File: config.mk
export PLATFORM = ihp-sg13g2
export DESIGN_NAME = mult_control
export DESIGN_NICKNAME = d
export VERILOG_FILES = /design/src/rtl/mult_control.sv
export SDC_FILE = /design/constraint.sdc
export NUM_CORES = 1
export LEC_CHECK = 0
export ABC_AREA = 1
export ABC_CLOCK_PERIOD_IN_PS = 1000
export CAP_MARGIN = 20
export CORE_MARGIN = 20
export CORE_UTILIZATION = 40
export CTS_BUF_LIST = sg13g2_buf_2 sg13g2_buf_4 sg13g2_buf_8
export DETAILED_ROUTE_END_ITERATION = 10
export DONT_BUFFER_PORTS = 1
export GPL_TIMING_DRIVEN = 0
export PLACE_DENSITY = 0.65
export SLEW_MARGIN = 5
export SYNTH_ARGS = -nofsm -noshare
export SYNTH_HDL_FRONTEND = slang
export SYNTH_SLANG_ARGS = --single-unit
File: constraint.sdc
create_clock -name clk -period 1 [get_ports clk]
set_clock_uncertainty 0.05 [all_clocks]
set_input_delay 0.05 -clock clk [delete_from_list [all_inputs] [get_ports clk]]
set_output_delay 0.05 -clock clk [all_outputs]
set_load 0.005 [all_outputs]
File: src/rtl/mult_control.sv
// Sequential 32x32 unsigned shift-add multiplier controller driving an external 32-bit ALU.
// One add-and-shift step per RUN cycle; the product is held after DONE until the next start.
//
// state | meaning
// IDLE  | waiting for start; product holds the last result
// RUN   | 32 add/shift iterations using the external ALU sum
// DONE  | one-cycle completion pulse, product stable
module mult_control #(
  parameter logic [2:0] ALU_OP_ADD = 3'b100
) (
  input  logic        clk,
  input  logic        reset_n,
  input  logic        start,
  input  logic [31:0] multiplicand,
  input  logic [31:0] multiplier,
  output logic [31:0] alu_a,
  output logic [31:0] alu_b,
  output logic [2:0]  alu_op,
  output logic        alu_cin,
  input  logic [31:0] alu_result,
  input  logic        alu_cout,
  output logic [63:0] product,
  output logic        busy,
  output logic        done
);

  localparam logic [1:0] IDLE = 2'd0;
  localparam logic [1:0] RUN  = 2'd1;
  localparam logic [1:0] DONE = 2'd2;

  logic [1:0]  state;
  logic [31:0] mcand;
  logic [31:0] product_hi;
  logic [31:0] product_lo;
  logic [4:0]  count;
  logic [32:0] sum;
  logic [64:0] shifted;

  assign alu_a   = product_hi;
  assign alu_b   = mcand;
  assign alu_op  = ALU_OP_ADD;
  assign alu_cin = 1'b0;
  assign product = {product_hi, product_lo};
  assign busy    = (state == RUN) || (state == DONE);
  assign done    = (state == DONE);

  // The ALU carry becomes bit 32 of the partial sum so the shift never loses it.
  always_comb begin
    sum     = product_lo[0] ? {alu_cout, alu_result} : {1'b0, product_hi};
    shifted = {sum, product_lo};
  end

  always_ff @(posedge clk) begin
    if (!reset_n) begin
      state      <= IDLE;
      mcand      <= 32'd0;
      product_hi <= 32'd0;
      product_lo <= 32'd0;
      count      <= 5'd0;
    end else begin
      case (state)
        IDLE: begin
          if (start) begin
            mcand      <= multiplicand;
            product_hi <= 32'd0;
            product_lo <= multiplier;
            count      <= 5'd0;
            state      <= RUN;
          end
        end
        RUN: begin
          {product_hi, product_lo} <= shifted[64:1];
          count                    <= count + 5'd1;
          if (count == 5'd31) state <= DONE;
        end
        DONE:    state <= IDLE;
        default: state <= IDLE;
      endcase
    end
  end

endmodule

==> metrics.txt, run 1 <==
first-pass GRT wire length=38,300 µm; io pins=234; GRT Residual Overflow=0; Clock Path Buffers=2; commonest register cell after synthesis=dfrbpq_1; area growth from synthesis to layout=48.8%; VDD IR max=0.0203 V; top cell type by total area after synthesis=dfrbpq_1; internal cell power=0.00790 W; Setup crit end kind=flop; Worst Path Class, Setup=reg -> reg; drt pass-1 iters=4; multi-input logic area=0.00320 mm²; Max Slew Vio Count=0; routed wire length per instance=30.1 µm; DRC=0; Placer Congestion=0.584; Slew HR=91.3%; max-cap viol count=0; PortBufs=0; most used cell, CP=buf_16; Num CTS Buffers=17; syn_area_per_cell=15.2 µm²; Initial DRC Count=272; Post-DRT Antenna Nets=0; power share of the combinational group=14.0%; Hold WS=41.6 ps; Worst EP arrival=1110 ps; total number of vias=4,881; Reg area=0.00505 mm²; mapped cell area=0.00934 mm²; max-fanout violation count=1; # diodes=0; Crit path required time=1050 ps; list of most frequent post-synthesis cells=o21ai_1, dfrbpq_1, nand2_1; Initial Utilization=41.6%; CTS root buf=buf_8; vias per cell=5.42; Num Clock Sinks=103; number of synthesized register bits=103; worst hold path type=in -> reg; clock transition at the registers of the reported paths=30 ps; post-route setup TNS=-765 ps; final setup fails=45; proportion of layout cells with a drive suffix above 1=14.2%; Psw=0.00177 W; row count=39; Tcrit/Tclk final=106%; die height=193 µm; Detailed Place HPWL=20,200 µm; Routed WL=27,100 µm; sequential fraction of the synthesis area=54.0%; vias in the first global route=4,805; post-place setup slack=-545 ps; Well Taps=0; status=complete, but fails checks; Hold Violations, Final=0; max frequency=0.946 GHz; finished layout cell area=0.0139 mm²; RSZ-0062 raised after global routing=true; Cell Chain, Critical Path=nor3_2, buf_8, buf_16, buf_16, buf_16, o21ai_1, a21oi_1; min cycle time layout=1060 ps; core area=0.0224 mm²; LEAKAGE=672 nW; Post-Place Cell Area=0.0103 mm²; Fillers=1,074; CP max-delay cell=dfrbpq_2; Area contributors post-synth=dfrbpq_1, o21ai_1, nand2_1; initial antenna violation count=0; clock share of power=23.7%; All-Layer GR Usage=9.46%; worst skew pair latency=240 ps; count leader, synth=o21ai_1; Flop pwr share=62.3%; largest net degree at the start of global routing=17; Slowest Stage Delay on Critical Path=210 ps; type of origin of the critical path=flop; crit path max fanout=8; Worst-Margin Slew=218 ps; top-area cell type share of the netlist area=54.0%; Final WS setup=-57.4 ps; Die Width=193 µm; pwr dens=696 mW/mm²; Max H-tree Level=4; Die ar.=0.0372 mm²; Switching Fraction=18.3%; nets=993; Mapped Cells=615; synth warn=1; post-synth cell types=24; CTS tree=done; failing checks=fanout limit, setup timing
==> placed cells by master (no fill, tap or decap), types with 3 or more instances in the layout <==
master         count
inv_8              3
nor2_2             3
tiehi            104
inv_1             82
tielo              3
dfrbpq_1         100
dfrbpq_2           3
a21oi_1           33
nor2b_1           12
buf_2             13
nor2_1            18
a22oi_1           16
buf_16            25
nand2_1           75
a21oi_2            6
o21ai_1          128
dlygate4sd3_1     98
buf_8             40
nand2_2           24
buf_4              7
buf_1             62
nand2b_1          35
==> worst max-delay path: cells and delay by family, from the launching register on <==
| kind | cells | cell delay (ps) |
|---|---|---|
| simple gates | 1 | 140 |
| compound gates | 2 | 180 |
| flops | 1 | 210 |
| buf+inv | 4 | 340 |
==> metrics by stage <==
stage | instances | total power, W | utilization (%)
6_report | 900 | 0.00967 | 62.0
5_1_grt | 900 | 0.0100 | 62.0
4_1_cts | 892 | 0.00954 | 59.2
3_5_place_dp | 754 | 0.00676 | 46.1
3_3_place_gp | 720 | 0.00669 | 45.0
2_1_floorplan | 720 | 0.00649 | -
==> state kept, by name (all words and copies together), names as in the netlist <==
name	cells
alu_b	32
alu_a	32
state	2
product_lo	32
count	5
==> kinds of logic after synthesis <==
kind of cell           count (synthesis)  synth area share [%]
AO/OA/AOI/OAI                        183                  18.1
AND/OR/NAND/NOR                      174                  14.8
other                                  2                 0.155
buffers and inverters                153                  12.9
flip-flops                           103                  54.0
==> final timing paths <==
check / start / endpoint / slack, ps / cells after the start
hold / removal: reset_n / count[1] / 40 / 4
hold reg to reg: count[0] / count[0] / 250 / 1
setup / recovery: state[0] / alu_b[9] / -60 / 7
setup reg to reg: state[0] / alu_b[9] / -60 / 7
==> timing repair <==
action,in CTS,in global routing
hold endpoints to repair,96,0
hold buffers,98,0
setup buffers,15,10
gates resized for setup,111,63
endpoints found under the setup margin,102,92
pin swaps,13,14
==> per-layer routing <==
| metal | up-vias | wire length, µm | global-route usage, % |
|---|---|---|---|
| Metal5 | - | 0 | 0 |
| Metal1 | 2485 | - | - |
| Metal4 | 0 | 806 | 0.0606 |
| Metal2 | 2266 | 14800 | 24.7 |
| Metal3 | 130 | 11500 | 14.3 |
==> power by group through the flow <==
stage | combinational [W] | sequential [W] | clock, W
floorplan | 0.000505 | 0.00599 | 0
global placement | 0.000627 | 0.00607 | 0
detailed placement | 0.000689 | 0.00607 | 0
CTS | 0.00117 | 0.00602 | 0.00235
global route | 0.00145 | 0.00604 | 0.00250
finish | 0.00135 | 0.00602 | 0.00230
==> final cells by class <==
type,count,share of cell area [%]
Sequential cell,103,36.3
Clock buffer,17,2.89
Multi-Input combinational cell,357,23.0
Inverter,79,3.43
Clock inverter,9,0.353
Tie cell,107,5.59
Buffer,71,7.77
Timing Repair Buffer,157,20.6
(Power assumes the default switching activity.)
==> inputs of run 2 (changes only) <==
Settings changed: GPL_TIMING_DRIVEN 0 to 1, SETUP_SLACK_MARGIN set to 0.02.
==> metrics.txt, run 2 (same netlist as run 1, synthesis figures left out) <==
status=complete, but fails checks; failing checks=hold timing, fanout limit, setup timing; Util after Layout=57.6%; Fillers=1,140; type of origin of the critical path=flop; largest net degree at the start of global routing=58; io pins=234; total number of vias=4,779; flop-to-flop setup slack=-80 ps; Worst Hold End=product_lo[10]; Hold Crit Depth=4; post-place setup slack=-69.0 ps; CTS tree=done; proportion of layout cells with a drive suffix above 1=11.6%; finished layout cell area=0.0129 mm²; commonest non-fill, non-tap cell in the layout=o21ai_1; GRT Residual Overflow=0; Hold Violations, Final=3; vias per cell=5.61; total power=0.00946 W; Slew HR=91.0%; vias in the first global route=4,555; Cell Chain, Critical Path=nor3_2, buf_8, buf_16, buf_8, buf_16, o21ai_1, a21oi_1; Num Clock Sinks=103; pwr dens=732 mW/mm²; Post-Place Cell Area=0.0100 mm²; Max H-tree Level=4; LEAKAGE=709 nW; reg2reg path depth=7; Post-DRT Antenna Nets=0; row count=39; Detailed Place HPWL=17,400 µm; RSZ-0062 raised after global routing=true; core area=0.0224 mm²; min cycle time layout=1080 ps; Worst EP arrival=1130 ps; Num CTS Buffers=17; Initial Utilization=41.6%; nets=945; hold path start=reset_n; worst skew pair latency=230 ps; Well Taps=0; most frequent cells in the layout=o21ai_1, tiehi, dfrbpq_1, dlygate4sd3_1, nand2_1; Hold WS=-4.60 ps; die height=193 µm; worst r2r dst=alu_b[29]; Crit path required time=1060 ps; All-Layer GR Usage=8.28%; first-pass GRT wire length=33,800 µm; max-fanout violation count=2; multi-input logic area=0.00313 mm²; Die ar.=0.0372 mm²; Placer Congestion=0.581; Max Slew Vio Count=0; Die Width=193 µm; DRC=0; Worst-Margin Slew=225 ps; CTS root buf=buf_8; R2R Path Start=state[0]; clock transition at the registers of the reported paths=30 ps; Clock Path Buffers=2; max-cap viol count=0; routed wire length per instance=29.3 µm; initial antenna violation count=0; CP max-delay cell=dfrbpq_2; Worst Path Class, Setup=reg -> reg; VDD IR max=0.0231 V; crit path max fanout=7; Reg area=0.00505 mm²; Initial DRC Count=309; max frequency=0.929 GHz; Routed WL=25,000 µm; Tcrit/Tclk final=108%; # diodes=0; final setup fails=22; Final WS setup=-76.5 ps; worst hold path type=in -> reg; area growth from synthesis to layout=38.3%; Slowest Stage Delay on Critical Path=200 ps; PortBufs=0; Setup crit end kind=flop; drt pass-1 iters=5
==> run 2: timing repair <==
action,CTS,global route
hold buffers,87,11
endpoints found under the hold margin,97,41
endpoints found under the setup margin,89,97
pin swaps,30,12
setup buffers,4,17
gates resized for setup,19,69
==> run 2: area by class of cell <==
class	instances	area share (%)
sequential	103	39.1
multi-input combinational	357	24.2
timing repair buffer	180	23.6
tie	107	6.01
inverter	79	3.57
clock buffer	17	3.10
clock inverter	9	0.379
==> run 2: power by group <==
group / total, W / internal [W] / switching [W]
clock network: 0.00229 / 0.00127 / 0.00103
registers: 0.00602 / 0.00586 / 0.000162
logic: 0.00114 / 0.000629 / 0.000514
==> run 2: routing by layer <==
| layer | wire, µm | GRT usage [%] | vias to the layer above |
|---|---|---|---|
| Metal1 | - | - | 2381 |
| Metal2 | 13200 | 21.2 | 2213 |
| Metal3 | 10500 | 12.8 | 179 |
| Metal4 | 1200 | 0.0606 | 6 |
| Metal5 | 27 | 0 | - |
==> run 2: worst max path at each step <==
stage	start	to	slack [ps]	cells past startpoint
floorplan	state[1]	alu_a[10]	60	7
global placement	state[0]	alu_b[19]	-3	6
detailed placement	state[1]	alu_a[27]	-70	7
CTS	state[1]	alu_a[7]	-20	7
global route	state[0]	alu_b[29]	-120	7
finish	state[0]	alu_b[29]	-80	7
==> run 2: metrics by stage <==
stage / std cells / setup TNS [ps] / hold slack [ps]
floorplan: 720 / 0 / 98.9
global route: 852 / -3730 / -5.84
detailed placement: 709 / -1720 / 103
CTS: 826 / -85.5 / -141
global placement: 709 / -3.46 / 101
finish: 852 / -475 / -4.60
==> run 2: critical path, delay by kind of cell, from the launching register on <==
family	cells	cell delay (ps)
AOI/OAI and AO/OA	2	160
DFF	1	200
buffers and inverters	4	350
and+or+nand+nor	1	180
